<file path="src/rtl/select_pc_ras_if.sv">
// -----------------------------------------------------------------------------
// select_pc_ras_if
//   Bundles the pipeline-facing signals of the fetch-PC selector.
//   master : pipeline/hazard side (drives stage fields, consumes fetch PC)
//   slave  : select_pc_ras itself
//
//   Handshake semantics: there is no valid/ready pair here. Each stage field
//   is a level that is sampled every clock. A retiring ret in W presents
//   W_icode==9 for exactly one cycle. F_stall=1 means the fetch-side fields
//   must not update any prediction state during that cycle.
//
//   Optional macro SELECT_PC_PERF_EN adds the 32-bit performance counters
//   cnt_jmp_miss, cnt_ret_miss and cnt_ret_hit.
// -----------------------------------------------------------------------------
interface select_pc_ras_if #(
    parameter int PC_W      = 64,
    parameter int RAS_DEPTH = 8
);
    localparam int CNT_W = $clog2(RAS_DEPTH) + 1;

    // Stage inputs
    logic             F_stall;
    logic [3:0]       f_icode;
    logic [PC_W-1:0]  f_valC;
    logic [PC_W-1:0]  f_valP;
    logic [3:0]       M_icode;
    logic             M_cnd;
    logic [PC_W-1:0]  M_valA;
    logic [3:0]       W_icode;
    logic [PC_W-1:0]  W_valM;

    // Outputs of the selector
    logic [PC_W-1:0]  f_pc;
    logic [PC_W-1:0]  F_predPC;
    logic             redirect;
    logic             ras_pred_valid;
    logic [CNT_W-1:0] ras_count;
    logic             retq_ovf;
`ifdef SELECT_PC_PERF_EN
    logic [31:0]      cnt_jmp_miss;
    logic [31:0]      cnt_ret_miss;
    logic [31:0]      cnt_ret_hit;
`endif

    modport master (
        output F_stall, f_icode, f_valC, f_valP,
        output M_icode, M_cnd, M_valA, W_icode, W_valM,
`ifdef SELECT_PC_PERF_EN
        input  cnt_jmp_miss, cnt_ret_miss, cnt_ret_hit,
`endif
        input  f_pc, F_predPC, redirect, ras_pred_valid, ras_count, retq_ovf
    );

    modport slave (
        input  F_stall, f_icode, f_valC, f_valP,
        input  M_icode, M_cnd, M_valA, W_icode, W_valM,
`ifdef SELECT_PC_PERF_EN
        output cnt_jmp_miss, cnt_ret_miss, cnt_ret_hit,
`endif
        output f_pc, F_predPC, redirect, ras_pred_valid, ras_count, retq_ovf
    );
endinterface

</file>
<file path="src/rtl/select_pc_ras.sv">
// -----------------------------------------------------------------------------
// select_pc_ras
//   Y86-64 fetch-PC selector with a return-address stack (RAS) and an
//   in-flight ret-prediction queue.
//
//   Each cycle f_pc is chosen from (highest priority first):
//     W-stage ret misprediction -> W_valM
//     M-stage not-taken jXX     -> M_valA
//     registered prediction     -> F_predPC
//   A ret retiring in W only redirects when the target predicted at fetch
//   (held in the ret queue) was absent, invalid or different from W_valM.
//
//   Ports:
//     clk, rst  : clock, synchronous active-high reset
//     bus       : select_pc_ras_if.slave (stage fields in, f_pc/F_predPC,
//                 redirect, ras_pred_valid, ras_count, retq_ovf out)
//
//   Optional macro SELECT_PC_PERF_EN adds saturating 32-bit counters
//   cnt_jmp_miss, cnt_ret_miss, cnt_ret_hit on the interface.
// -----------------------------------------------------------------------------
module select_pc_ras #(
    parameter int              PC_W       = 64,
    parameter int              RAS_DEPTH  = 8,
    parameter int              RETQ_DEPTH = 4,
    parameter logic [PC_W-1:0] RESET_PC   = '0
) (
    input  logic         clk,
    input  logic         rst,
    select_pc_ras_if.slave bus
);
    localparam int CNT_W = $clog2(RAS_DEPTH) + 1;
    localparam int PTR_W = $clog2(RAS_DEPTH);
    localparam int QP_W  = (RETQ_DEPTH > 1) ? $clog2(RETQ_DEPTH) : 1;
    localparam int QC_W  = $clog2(RETQ_DEPTH + 1);

    localparam logic [CNT_W-1:0] RAS_FULL = CNT_W'(RAS_DEPTH);
    localparam logic [QC_W-1:0]  Q_FULL   = QC_W'(RETQ_DEPTH);

    localparam logic [3:0] IC_JXX  = 4'h7;
    localparam logic [3:0] IC_CALL = 4'h8;
    localparam logic [3:0] IC_RET  = 4'h9;

    // Registered state
    logic [PC_W-1:0]  r_pred_pc;
    logic [PC_W-1:0]  r_ras [RAS_DEPTH];
    logic [PTR_W-1:0] r_ras_ptr;      // next free slot; top is r_ras_ptr-1
    logic [CNT_W-1:0] r_ras_count;
    logic             r_q_valid [RETQ_DEPTH];
    logic [PC_W-1:0]  r_q_tgt   [RETQ_DEPTH];
    logic [QP_W-1:0]  r_q_rd;
    logic [QP_W-1:0]  r_q_wr;
    logic [QC_W-1:0]  r_q_cnt;
    logic             r_retq_ovf;

    // Combinational next-state
    logic             w_w_ret;
    logic             w_wret_miss;
    logic             w_mjmp_miss;
    logic             w_redirect;
    logic             w_q_pop;
    logic             w_fetch;
    logic             w_ras_nonempty;
    logic [PTR_W-1:0] w_ras_top_idx;
    logic [PC_W-1:0]  w_ras_top;
    logic             w_ras_push;
    logic             w_ras_pop;
    logic [CNT_W-1:0] w_ras_cnt_base;
    logic [CNT_W-1:0] w_ras_cnt_nxt;
    logic [PTR_W-1:0] w_ras_ptr_nxt;
    logic             w_q_push;
    logic             w_q_full;
    logic             w_q_wr_en;
    logic [QC_W-1:0]  w_q_cnt_base;
    logic [QP_W-1:0]  w_q_rd_base;
    logic [QP_W-1:0]  w_q_wr_base;
    logic [QC_W-1:0]  w_q_cnt_nxt;
    logic [QP_W-1:0]  w_q_wr_nxt;
    logic [PC_W-1:0]  w_pred_nxt;
    logic [PC_W-1:0]  w_f_pc;

    function automatic logic [QP_W-1:0] q_inc(input logic [QP_W-1:0] p);
        return (p == QP_W'(RETQ_DEPTH - 1)) ? '0 : p + 1'b1;
    endfunction

    always_comb begin
        // W-stage ret check against the oldest queued prediction
        w_w_ret     = (bus.W_icode == IC_RET);
        w_wret_miss = w_w_ret && ((r_q_cnt == '0) ||
                                  !r_q_valid[r_q_rd] ||
                                  (r_q_tgt[r_q_rd] != bus.W_valM));
        w_q_pop     = w_w_ret && (r_q_cnt != '0);

        w_mjmp_miss = (bus.M_icode == IC_JXX) && !bus.M_cnd;
        w_redirect  = w_wret_miss || w_mjmp_miss;

        if (w_wret_miss)      w_f_pc = bus.W_valM;
        else if (w_mjmp_miss) w_f_pc = bus.M_valA;
        else                  w_f_pc = r_pred_pc;

        // A redirect clears the RAS before this cycle's fetch update, so the
        // fetch side must see it as empty.
        w_ras_cnt_base = w_redirect ? '0 : r_ras_count;
        w_ras_nonempty = (w_ras_cnt_base != '0);
        w_ras_top_idx  = r_ras_ptr - 1'b1;
        w_ras_top      = r_ras[w_ras_top_idx];

        w_fetch    = !bus.F_stall;
        w_ras_push = w_fetch && (bus.f_icode == IC_CALL);
        w_ras_pop  = w_fetch && (bus.f_icode == IC_RET) && w_ras_nonempty;
        w_q_push   = w_fetch && (bus.f_icode == IC_RET);

        // RAS: push overwrites the oldest entry when full (circular pointer),
        // count saturates.
        w_ras_ptr_nxt = r_ras_ptr;
        w_ras_cnt_nxt = w_ras_cnt_base;
        if (w_ras_push) begin
            w_ras_ptr_nxt = r_ras_ptr + 1'b1;
            w_ras_cnt_nxt = (w_ras_cnt_base == RAS_FULL) ? RAS_FULL
                                                         : w_ras_cnt_base + 1'b1;
        end else if (w_ras_pop) begin
            w_ras_ptr_nxt = w_ras_top_idx;
            w_ras_cnt_nxt = w_ras_cnt_base - 1'b1;
        end

        // Ret queue: W pop first, then flush on redirect, then fetch push.
        // Fullness is judged after the pop so pop+push in one cycle is legal.
        w_q_cnt_base = w_redirect ? '0 : (r_q_cnt - QC_W'(w_q_pop));
        w_q_rd_base  = w_redirect ? '0 : (w_q_pop ? q_inc(r_q_rd) : r_q_rd);
        w_q_wr_base  = w_redirect ? '0 : r_q_wr;
        w_q_full     = (w_q_cnt_base == Q_FULL);
        w_q_wr_en    = w_q_push && !w_q_full;
        w_q_cnt_nxt  = w_q_wr_en ? w_q_cnt_base + 1'b1 : w_q_cnt_base;
        w_q_wr_nxt   = w_q_wr_en ? q_inc(w_q_wr_base) : w_q_wr_base;

        if ((bus.f_icode == IC_JXX) || (bus.f_icode == IC_CALL))
            w_pred_nxt = bus.f_valC;
        else if ((bus.f_icode == IC_RET) && w_ras_nonempty)
            w_pred_nxt = w_ras_top;
        else
            w_pred_nxt = bus.f_valP;
    end

    always_ff @(posedge clk) begin
        if (rst) begin
            r_pred_pc   <= RESET_PC;
            r_ras_ptr   <= '0;
            r_ras_count <= '0;
            r_q_rd      <= '0;
            r_q_wr      <= '0;
            r_q_cnt     <= '0;
            r_retq_ovf  <= 1'b0;
        end else begin
            if (w_fetch)
                r_pred_pc <= w_pred_nxt;
            r_ras_ptr   <= w_ras_ptr_nxt;
            r_ras_count <= w_ras_cnt_nxt;
            r_q_rd      <= w_q_rd_base;
            r_q_wr      <= w_q_wr_nxt;
            r_q_cnt     <= w_q_cnt_nxt;
            if (w_q_push && w_q_full)
                r_retq_ovf <= 1'b1;
        end
    end

    // Storage arrays need no reset: occupancy counters gate every read.
    always_ff @(posedge clk) begin
        if (!rst && w_ras_push)
            r_ras[r_ras_ptr] <= bus.f_valP;
        if (!rst && w_q_wr_en) begin
            r_q_valid[w_q_wr_base] <= w_ras_nonempty;
            r_q_tgt[w_q_wr_base]   <= w_ras_nonempty ? w_ras_top : bus.f_valP;
        end
    end

    assign bus.f_pc           = w_f_pc;
    assign bus.F_predPC       = r_pred_pc;
    assign bus.redirect       = w_redirect;
    assign bus.ras_pred_valid = (bus.f_icode == IC_RET) && w_ras_nonempty;
    assign bus.ras_count      = r_ras_count;
    assign bus.retq_ovf       = r_retq_ovf;

`ifdef SELECT_PC_PERF_EN
    logic [31:0] r_cnt_jmp_miss;
    logic [31:0] r_cnt_ret_miss;
    logic [31:0] r_cnt_ret_hit;
    logic        w_wret_hit;

    assign w_wret_hit = w_w_ret && !w_wret_miss;

    always_ff @(posedge clk) begin
        if (rst) begin
            r_cnt_jmp_miss <= '0;
            r_cnt_ret_miss <= '0;
            r_cnt_ret_hit  <= '0;
        end else begin
            // Jump misses count even when a ret miss wins the f_pc priority.
            if (w_mjmp_miss && (r_cnt_jmp_miss != '1))
                r_cnt_jmp_miss <= r_cnt_jmp_miss + 1'b1;
            if (w_wret_miss && (r_cnt_ret_miss != '1))
                r_cnt_ret_miss <= r_cnt_ret_miss + 1'b1;
            if (w_wret_hit && (r_cnt_ret_hit != '1))
                r_cnt_ret_hit <= r_cnt_ret_hit + 1'b1;
        end
    end

    assign bus.cnt_jmp_miss = r_cnt_jmp_miss;
    assign bus.cnt_ret_miss = r_cnt_ret_miss;
    assign bus.cnt_ret_hit  = r_cnt_ret_hit;
`endif

endmodule

</file>
<file path="src/flat_wrapper.sv">
// flat-port wrapper written by rule: the top's interface ports become plain ports
module select_pc_ras_flat 
#(
    parameter int              PC_W       = 64,
    parameter int              RAS_DEPTH  = 8,
    parameter int              RETQ_DEPTH = 4,
    parameter logic [PC_W-1:0] RESET_PC   = '0
)
  (clk, rst, bus_F_stall, bus_f_icode, bus_f_valC, bus_f_valP, bus_M_icode, bus_M_cnd, bus_M_valA, bus_W_icode, bus_W_valM, bus_f_pc, bus_F_predPC, bus_redirect, bus_ras_pred_valid, bus_ras_count, bus_retq_ovf);
  select_pc_ras_if #(.PC_W(PC_W), .RAS_DEPTH(RAS_DEPTH)) bus_i ();
  input  logic clk;
  input  logic rst;
  input wire logic [$bits(bus_i.F_stall)-1:0] bus_F_stall;
  input wire logic [$bits(bus_i.f_icode)-1:0] bus_f_icode;
  input wire logic [$bits(bus_i.f_valC)-1:0] bus_f_valC;
  input wire logic [$bits(bus_i.f_valP)-1:0] bus_f_valP;
  input wire logic [$bits(bus_i.M_icode)-1:0] bus_M_icode;
  input wire logic [$bits(bus_i.M_cnd)-1:0] bus_M_cnd;
  input wire logic [$bits(bus_i.M_valA)-1:0] bus_M_valA;
  input wire logic [$bits(bus_i.W_icode)-1:0] bus_W_icode;
  input wire logic [$bits(bus_i.W_valM)-1:0] bus_W_valM;
  output wire logic [$bits(bus_i.f_pc)-1:0] bus_f_pc;
  output wire logic [$bits(bus_i.F_predPC)-1:0] bus_F_predPC;
  output wire logic [$bits(bus_i.redirect)-1:0] bus_redirect;
  output wire logic [$bits(bus_i.ras_pred_valid)-1:0] bus_ras_pred_valid;
  output wire logic [$bits(bus_i.ras_count)-1:0] bus_ras_count;
  output wire logic [$bits(bus_i.retq_ovf)-1:0] bus_retq_ovf;
  assign bus_i.F_stall = bus_F_stall;
  assign bus_i.f_icode = bus_f_icode;
  assign bus_i.f_valC = bus_f_valC;
  assign bus_i.f_valP = bus_f_valP;
  assign bus_i.M_icode = bus_M_icode;
  assign bus_i.M_cnd = bus_M_cnd;
  assign bus_i.M_valA = bus_M_valA;
  assign bus_i.W_icode = bus_W_icode;
  assign bus_i.W_valM = bus_W_valM;
  assign bus_f_pc = bus_i.f_pc;
  assign bus_F_predPC = bus_i.F_predPC;
  assign bus_redirect = bus_i.redirect;
  assign bus_ras_pred_valid = bus_i.ras_pred_valid;
  assign bus_ras_count = bus_i.ras_count;
  assign bus_retq_ovf = bus_i.retq_ovf;
  select_pc_ras #(.PC_W(PC_W), .RAS_DEPTH(RAS_DEPTH), .RETQ_DEPTH(RETQ_DEPTH), .RESET_PC(RESET_PC)) u_core (.clk(clk), .rst(rst), .bus(bus_i));
endmodule
</file>
<file path="config.mk">
export PLATFORM = asap7
export DESIGN_NAME = select_pc_ras_flat
export DESIGN_NICKNAME = d
export VERILOG_FILES = /design/src/rtl/select_pc_ras_if.sv /design/src/rtl/select_pc_ras.sv /design/src/flat_wrapper.sv
export SDC_FILE = /design/constraint.sdc
export NUM_CORES = 1
export LEC_CHECK = 0
export BUFFER_PORTS_ARGS = -buffer_cell BUFx2_ASAP7_75t_R
export CAP_MARGIN = 0
export CORE_MARGIN = 1.2
export CORE_UTILIZATION = 30
export CORNER = BC
export CTS_CLUSTER_SIZE = 28
export DETAILED_ROUTE_END_ITERATION = 6
export PLACE_DENSITY = 0.45
export SYNTH_ARGS = -nofsm -noshare
export SYNTH_HDL_FRONTEND = slang
export SYNTH_SLANG_ARGS = --single-unit
</file>
<file path="constraint.sdc">
# times in ps, capacitances in fF
create_clock -name clk -period 425 [get_ports clk]
set_clock_uncertainty 5 [all_clocks]
set_input_delay 42.5 -clock clk [delete_from_list [all_inputs] [get_ports clk]]
set_output_delay 42.5 -clock clk [all_outputs]
set_load 0.5 [all_outputs]
</file>
==> results.cfg, run 1 <==
[logic_synthesis]
ys.flop_type = DFFHQNx1
synth_cell_type_count = 37
yosysSeqAreaShare_pct = 37.4
syn_area_um2 = 665
synth_area_leader_cell = DFFHQNx1
synth_seq_cells = 853
postSynthAreaPerCell_um2 = 0.120
synthCells = 5566
synth.net_count = 5838
yosysTopAreaCellShare_pct = 37.4
ys_warn_count = 1
yosys-top-cells-area = DFFHQNx1 (37%), AO21x1 (13%), NOR2x1 (7.3%)
async_flop_share_pct = 0

[layout]
layout.nets = 6492
fillers = 10748
synthToLayoutAreaGrowth_pct = 17.0
n_antenna_cell = 0
drive_gt1_share_pct = 38.9
final_util_pct = 35.4

[worst_hold_path]
whs_endpoint = u_core.bus.F_predPC[58]
hold_class = in2reg
worstHoldStart = bus_f_valC[58]
min_path_cells = 4

[global_routing]
grt_pass1_wl_mm = 31.4
grt.total_usage_pct = 10.7
first_global_vias = 45267
overflow = 0
grt_max_degree = 90

[clocking]
clockBufferDepth = 3
clock-sinks = 853
cts_htree_levels = 2
cts_made_buffers = 48
cts_root_buffer = BUFx16f
clkLatencyLatePin_ps = 81
cts_tree = built
clkTransAtPathRegs_ps = 17

[setup_path]
cpMostUsedCell = BUFx3
slowest_delay_ps = 51
start_kind = flip-flop
crit_path_max_fanout = 10
path_cells = BUFx3 -> BUFx4 -> BUFx6f -> NAND2x1 -> OA211x2 -> AO32x1 -> OR5x1 -> OR4x1 -> OR3x1 -> BUFx3 -> BUFx3 -> OA21x2 -> BUFx6f -> BUFx6f -> OR2x2 -> OA21x2 -> BUFx3
cp-end-kind = primary output
reg2reg_to = u_core.bus.F_predPC[39]
cp_num_buf_inv = 8
required_ps = 378
path_delay_family = buffers and inverters
slowest_stage = DFFHQNx3
reg2regPathDepth = 20
arrival_ps = 476
critical_path_class = reg2out
r2r_slack_ps = -54

[die]
die_h_um = 49.5
row_count = 173
start_util_pct = 30.3
boundaryPins = 407
design.core.area_mm2 = 0.00220
die_w_um = 49.5
dieArea_mm2 = 0.00245

[drt]
antenna_left = 0
first_pass_iters = 7
vias = 53738
vias_per_cell = 8.03
post_drt_wl_per_cell_um = 3.54
drt_iter0_markers = 1088
routed_wl_mm = 23.7
drc = 0

[timing]
whs_ps = 11.0
worst_pin_slew_ps = 204
setup_viol = 398
post-route-period-util_pct = 123
grt_setup_unrepaired = yes
fin_ws_ps = -98.4
finalMaxSlewViolations = 0
hold_viol_final = 0
post-route-min-period_ps = 523
slew_headroom_pct = 36.3
max_freq_ghz = 1.91

[placement]
dpl.hpwl_mm = 15.9
io_buffers = 406
place.gp.congestion = 0.598
place_ws_ps = -20.3

[outcome]
status = complete, but fails checks
violations = setup timing

[flow_run]
drv_cap = 0

[power_and_ir_drop]
p_per_area_mw_per_mm2 = 10100
p_leak_uw = 0.599
peakVddDrop_uv = 4970
-- synth_stat cells, types with 3 or more instances --
cell type,n
AOI21x1,33
OA21x2,462
AND3x1,105
AO21x1,1008
XOR2x2,16
NOR3x1,26
BUFx6f,8
AND2x2,152
AND5x1,5
OR2x2,120
OR4x1,22
BUFx3,32
NAND2x2,4
DFFHQNx1,853
BUFx2,455
OR5x1,10
BUFx4f,38
AO32x1,68
NOR2x1,555
OAI22x1,6
OA211x2,305
NAND2x1,332
AND4x1,87
INVx1,567
XNOR2x2,17
OA33x2,3
AOI211x1,3
AO221x2,49
NAND3x1,13
OAI21x1,78
AOI22x1,3
AO221x1,18
OR3x1,106
-- through the flow --
stage	std cells	instance area, um2	total power (uW)	TNS (ps)
after floorplan	5566	665	4510	0
after CTS	6551	752	7870	-11896
after global placement	6153	698	4860	-4110
after detailed placement	6153	698	4860	-4292
final	6692	779	7860	-16932
after global routing	6692	779	8040	-21392
-- layout make-up --
type | count | area, um2 | area share (%)
clock buffer | 79 | 25.6 | 3.29
clock inverter | 10 | 1.82 | 0.234
inverter | 569 | 25.1 | 3.22
multi-input combinational | 3613 | 353 | 45.3
sequential | 853 | 249 | 32.0
tap | 433 | 12.6 | 1.62
timing repair buffer | 1135 | 112 | 14.4
-- cells by family after synthesis --
logic type	Yosys count	synth area share, %
AOI/OAI and AO/OA	2041	30.9
and+or+nand+nor	1537	21.0
buffers and inverters	1102	9.99
DFF	853	37.4
xor gates and xnor gates	33	0.795
-- per-layer routing --
metal  vias up  global-route usage, %  wire, um
M4         485                   2.14      1690
M3        2826                   20.9     11000
M5           2                   2.45       869
M7           -                      0         0
M6           0                      0         0
M1       20098                      -         -
M2       30327                   26.8     10100
-- power breakdown --
part	switching [uW]	total [uW]	leakage, uW	internal, uW
Clock	1200	3000	0.0270	1800
Sequential	130	3430	0.120	3300
Combinational	623	1430	0.451	806
-- worst max path at each step --
| stage | from | endpoint | cells past startpoint |
|---|---|---|---|
| 5_1_grt | flip-flop | bus_f_pc[63] | 18 |
| 3_3_place_gp | flip-flop | bus_f_pc[34] | 14 |
| 2_1_floorplan | flip-flop | bus_f_pc[17] | 14 |
| 6_report | flip-flop | bus_f_pc[37] | 17 |
| 4_1_cts | flip-flop | bus_f_pc[57] | 17 |
| 3_5_place_dp | flip-flop | bus_f_pc[57] | 13 |
-- worst reg2reg max path, delay by kind of cell (launching register included) --
family                 cells  stage delay, ps
AOI/OAI and AO/OA          3              60
buffers and inverters     10             169
DFF                        1              53
and+or+nand+nor            7             179
-- state kept, by name, indices dropped and copies added, names as in the netlist, named ones only --
signal / count
u_core.bus.retq_ovf: 1
u_core.r_ras_ptr: 3
u_core.r_q_cnt: 3
u_core.r_q_tgt: 256
u_core.bus.ras_count: 4
u_core.r_q_rd: 2
u_core.r_q_wr: 2
u_core.bus.F_predPC: 64
u_core.r_ras: 512
u_core.r_q_valid: 4
-- timing repair --
item / in CTS / in global routing
hold buffers: 282 / 1
gates resized for setup: 94 / 305
endpoints found under the hold margin: 579 / 1
setup buffers: 20 / 85
setup endpoints to repair: 384 / 397
pin swaps: 32 / 101
cloned: 7 / 62
-- placed cells by master, fill, tap and decap left out, drive strengths merged, types with 67 or more instances in the layout --
master,instances
NAND2,338
OR2,120
OA211,305
INV,576
AND3,105
AO32,68
NOR2,555
AND2,152
AND4,87
OR3,106
BUF,1214
DFFHQN,853
OA21,462
AO21,1008
AO221,67
OAI21,78
Power figures use the tool's default switching activity.
==> run 2, diff against run 1 <==
PLACE_DENSITY = not set   (was 0.45)
SETUP_SLACK_MARGIN = 20.0   (was not set)
clock period = 680 ps   (was 425 ps; I/O delays follow)
==> results.cfg, run 2 (synthesis results as in run 1) <==
[power_and_ir_drop]
power.switching_uw = 1160
clock_power_share_pct = 37.1
switching_share_pct = 24.8
total_power_uw = 4670
peakVddDrop_uv = 3360
seqPwrFrac_pct = 45.9
p_per_area_mw_per_mm2 = 6660
internal_power_uw = 3510
p_leak_uw = 0.482
power_frac_comb_pct = 17.0

[drt]
post_drt_wl_per_cell_um = 3.37
vias_per_cell = 8.33
antenna_left = 0
first_pass_iters = 4
drt_iter0_markers = 1240
vias = 50301
routed_wl_mm = 20.4
drc = 0

[timing]
finalMaxSlewViolations = 0
setup_viol = 0
post-route-period-util_pct = 97.6
worst_pin_slew_ps = 308
grt_setup_unrepaired = no
post-route-min-period_ps = 663
slew_headroom_pct = 3.80
fin_ws_ps = 16.6
hold_viol_final = 0
max_freq_ghz = 1.51
fin_setup_tns_ps = 0

[die]
die_h_um = 49.5
row_count = 173
start_util_pct = 30.3
die_w_um = 49.5
dieArea_mm2 = 0.00245
design.core.area_mm2 = 0.00220
boundaryPins = 407

[setup_path]
cp-end-kind = primary output
critical_path_class = reg2out
start_kind = flip-flop
arrival_ps = 590
crit_path_max_fanout = 82
reg2regPathDepth = 12
required_ps = 607
reg2reg_to = u_core.r_q_cnt[0]
r2r_slack_ps = 22

[layout]
final_util_pct = 31.9
n_antenna_cell = 0
largest-register = u_core.r_ras
final_common_cell = AO21x1
postLayoutCellArea_um2 = 701
layout.nets = 5840
synthToLayoutAreaGrowth_pct = 5.30
final_cell_mix = AO21x1 (1007), DFFHQNx1 (849), INVx1 (562)
drive_gt1_share_pct = 30.8
largest_reg_flops = 512
fillers = 9924

[global_routing]
grt.total_usage_pct = 9.43
grt_pass1_wl_mm = 28.0
overflow = 0
first_global_vias = 42065
grt_max_degree = 127

[clocking]
cts_root_buffer = BUFx16f
clockBufferDepth = 3
cts_tree = built
clkTransAtPathRegs_ps = 14
cts_made_buffers = 44
clkLatencyLatePin_ps = 77
cts_htree_levels = 2
clock-sinks = 853
ctsResizeCount = 0

[worst_hold_path]
worstHoldStart = bus_f_valP[30]
whs_endpoint = u_core.r_ras[5][30]
hold_class = in2reg
min_path_cells = 2

[placement]
place_ws_ps = 107
placedInstanceArea_um2 = 675
place.gp.congestion = 0.605
dpl.hpwl_mm = 14.1
io_buffers = 406

[flow_run]
drv_cap = 0

[outcome]
status = finished, final reports clean
-- run 2: changes by cell type in the layout (fill, tap and decap cells not counted), moves of 4 or more --
cell	before	now
BUFx2	652	415
BUFx3	250	53
BUFx6f	146	25
BUFx12f	69	0
AO32x1	26	68
AO32x2	42	0
BUFx4f	27	8
BUFx24	49	42
BUFx4	7	0
AO21x1	1001	1007
AO21x2	7	1
AND2x2	148	152
AND2x4	4	0
NAND2x2	9	5
-- run 2: cell type report --
type                            instances  area (um2)  share of cell area, %
Tap cell                              433        12.6                   1.80
Multi-Input combinational cell       3612         351                   50.1
Inverter                              569        25.0                   3.57
Clock buffer                           66        22.7                   3.24
Clock inverter                         15        2.30                  0.329
Sequential cell                       853         249                   35.5
Timing Repair Buffer                  488        38.2                   5.45
-- run 2: per-layer routing --
metal / GRT usage [%] / vias to the layer above / wire, um
M1: - / 18790 / -
M2: 22.1 / 27764 / 7880
M3: 18.3 / 3282 / 9280
M4: 3.22 / 459 / 2320
M5: 2.48 / 4 / 854
M6: 0.00251 / 2 / 2
M7: 0.0361 / - / 8
-- run 2: power by group through the flow --
stage	Sequential, uW	Combinational, uW	Clock [uW]
after global routing	2150	825	1790
after global placement	2210	784	0
final	2140	795	1730
after floorplan	2200	619	0
after CTS	2140	790	1740
after detailed placement	2210	787	0
-- run 2: worst max-delay path, cell delays in order, from the launching register on --
cell	delay [ps]
DFFHQNx3	57
BUFx6f	24
OA21x2	52
AO22x1	27
OR5x1	36
OR3x1	23
OR5x1	42
OR3x1	40
OAI21x1	18
BUFx3	24
OA211x2	33
AOI21x1	7
BUFx2	16
-- run 2: timing repair --
action / in CTS / in global routing
hold buffers: 4 / 0
setup buffers: 0 / 2
endpoints found under the setup margin: 0 / 30
endpoints found under the hold margin: 21 / 0
-- run 2: worst max path at each step --
stage / from / to / slack, ps / cells past startpoint
6_report: flip-flop / bus_f_pc[52] / 17 / 12
5_1_grt: flip-flop / bus_f_pc[10] / 25 / 13
4_1_cts: flip-flop / bus_f_pc[51] / 34 / 13
3_5_place_dp: flip-flop / u_core.r_q_tgt[3][16] / 107 / 11
3_3_place_gp: flip-flop / u_core.r_q_tgt[3][25] / 107 / 11
2_1_floorplan: flip-flop / bus_f_pc[17] / 242 / 14
-- run 2: stage by stage --
step / hold slack (ps) / std cells
floorplan: 30.3 / 5566
global placement: 31.7 / 5948
detailed placement: 32.1 / 5948
CTS: 0.188 / 6033
global route: 1.90 / 6036
finish: 12.0 / 6036
==> run 3, diff against run 2 <==
ABC_AREA = 1   (was not set)
==> results.cfg, run 3 <==
[outcome]
status = finished, final reports clean

[logic_synthesis]
yosysTopAreaCellShare_pct = 34.9
synth-compound-area-share_pct = 27.4
synthCells = 6278
synthAdderAreaFrac_pct = 0
ys.flop_type = DFFHQNx1
syn_area_um2 = 712
synth.net_count = 6550
postSynthAreaPerCell_um2 = 0.113
synth.most_common_cell = INVx1
async_flop_share_pct = 0
yosysSeqAreaShare_pct = 34.9
synth_common_cells = INVx1 (1141), NAND2x1 (994), DFFHQNx1 (853)
yosys-top-cells-area = DFFHQNx1 (35%), NAND2x1 (12%), NOR2x1 (9.2%)
synth_comb_area_leader = compound AO/OA/AOI/OAI gates
synth_cell_type_count = 34
ys_warn_count = 1
synth_area_leader_cell = DFFHQNx1
synth_seq_cells = 853
synth-simple-area-share_pct = 24.6
synth_xor_area_share_pct = 0.563

[placement]
place.gp.congestion = 0.616
dpl.hpwl_mm = 13.4
io_buffers = 406

[drt]
antenna_left = 0
post_drt_wl_per_cell_um = 2.75
wl_m2_mm = 7.91
routed_wl_mm = 19.3
drt_iter0_markers = 846
vias_per_cell = 7.33
route.m4.wl_mm = 1.50
vias = 51288
first_pass_iters = 4
wl_m3_mm = 9.10
drc = 0

[setup_path]
cp-end-kind = primary output
path_cells = BUFx6f -> NAND3x1 -> NAND2x1 -> XOR2x2 -> NOR2x1 -> NAND2x1 -> NOR2x1 -> NAND2x1 -> NOR2x1 -> AOI21x1 -> BUFx3 -> BUFx3 -> INVx4 -> BUFx4f -> AO21x1 -> BUFx2
reg2regPathDepth = 18
r2r_slack_ps = 47
required_ps = 607
slowest_delay_ps = 55
slowest_stage = DFFHQNx3
start_kind = flip-flop
critical_path_class = reg2out
arrival_ps = 579
reg2reg_to = u_core.r_q_tgt[1][49]
crit_path_max_fanout = 49

[layout]
largest-register = u_core.r_ras
layout.nets = 6790
largest_reg_flops = 512
synthToLayoutAreaGrowth_pct = 7.63
final_common_cell = INVx1
drive_gt1_share_pct = 15.6
final_cell_mix = INVx1 (1135), NAND2x1 (992), DFFHQNx1 (851)
n_antenna_cell = 0

[power_and_ir_drop]
p_leak_uw = 0.481
peakVddDrop_uv = 3200
p_per_area_mw_per_mm2 = 5840

[die]
boundaryPins = 407
start_util_pct = 30.3
die_h_um = 51.1
die_w_um = 51.1
design.core.area_mm2 = 0.00235
row_count = 179
dieArea_mm2 = 0.00261

[worst_hold_path]
whs_endpoint = u_core.r_ras[3][37]
worstHoldStart = bus_f_valP[37]
hold_class = in2reg
min_path_cells = 2

[timing]
post-route-period-util_pct = 95.8
whs_ps = 14.1
worst_pin_slew_ps = 276
post-route-min-period_ps = 652
setup_viol = 0
finalMaxSlewViolations = 0
max_freq_ghz = 1.53
slew_headroom_pct = 13.8
hold_viol_final = 0
fin_setup_tns_ps = 0
grt_setup_unrepaired = no

[clocking]
cts_htree_levels = 2
clock-sinks = 853
clkTransAtPathRegs_ps = 14
cts_made_buffers = 45
cts_tree = built
cts_root_buffer = BUFx16f
clkLatencyLatePin_ps = 78
clockBufferDepth = 3

[global_routing]
grt.total_usage_pct = 8.57
overflow = 0
grt_pass1_wl_mm = 27.7
grt_max_degree = 132
first_global_vias = 45407

[flow_run]
drv_cap = 0
run 3: changes by cell type in the layout (fill, tap and decap cells not counted), sizes merged, moves of 157 or more:
cell	change
NAND2	+660
INV	+573
OA21	-341
OAI21	+309
OA211	-305
AO21	-267
AOI21	+257
NOR2	+193
BUF	+186
AO22	+157
run 3: per-stage QoR:
step	setup slack, ps	area, um2	instances	utilization, %	power (uW)
2_1_floorplan	288	712	6278	-	2640
3_3_place_gp	70.7	728	6746	31.0	2770
3_5_place_dp	68.1	728	6746	31.0	2780
4_1_cts	25.9	766	7001	32.6	4490
5_1_grt	20.9	766	7001	32.6	4570
6_report	28.3	766	7001	32.6	4470
run 3: repair_timing:
item / CTS / global route
hold endpoints to repair: 419 / 0
resized for setup: 1 / 2
hold buffers: 172 / 0
setup buffers: 1 / 0
setup endpoints to repair: 54 / 34
pin swaps: 0 / 0
run 3: power by group:
part           leakage (uW)  internal (uW)  switching (uW)
Clock                0.0245           1010             730
Sequential            0.124           2020            30.9
Combinational         0.333            296             395
Total                 0.481           3320            1160
run 3: logic make-up (layout without fill, tap and decap cells):
group,after synthesis,after routing
simple gates,1968,1968
compound gates,1809,1809
buf+inv,1623,1898
flops,853,853
xor+xnor,25,25
run 3: metal layers:
layer	part of all wire [%]	vias to the layer above	track usage (%)
M7	0	-	0
M6	0	6	0
M5	3.9	6	2.03
M4	7.8	446	1.89
M3	47	2425	17.3
M2	41	28363	20.5
M1	-	20042	-
run 3: worst max-delay path by stage:
stage                                        to  slack (ps)  cells past startpoint
final                              bus_f_pc[55]          28                     16
after floorplan           u_core.r_q_tgt[1][24]         288                     20
after global placement    u_core.r_q_tgt[1][48]          71                     21
after global routing               bus_f_pc[55]          21                     18
after CTS                          bus_f_pc[50]          26                     19
after detailed placement  u_core.r_q_tgt[1][46]          68                     21
run 3: cell type report:
type	count	area, um2
fillers	10920	1590
multi-input cells	3802	376
flip-flops and latches	853	249
repair buffers	672	52.4
inverters	1144	50.3
clock buffers	68	22.6
well taps	448	13.1
clock inverters	14	2.62
run 3: worst max-delay path, delay by kind of cell, from the launching register on:
family	cells	cell delay [ps]
flip-flops	1	55
buffers and inverters	6	168
AO/OA/AOI/OAI	2	41
AND/OR/NAND/NOR	7	117
XOR/XNOR	1	25
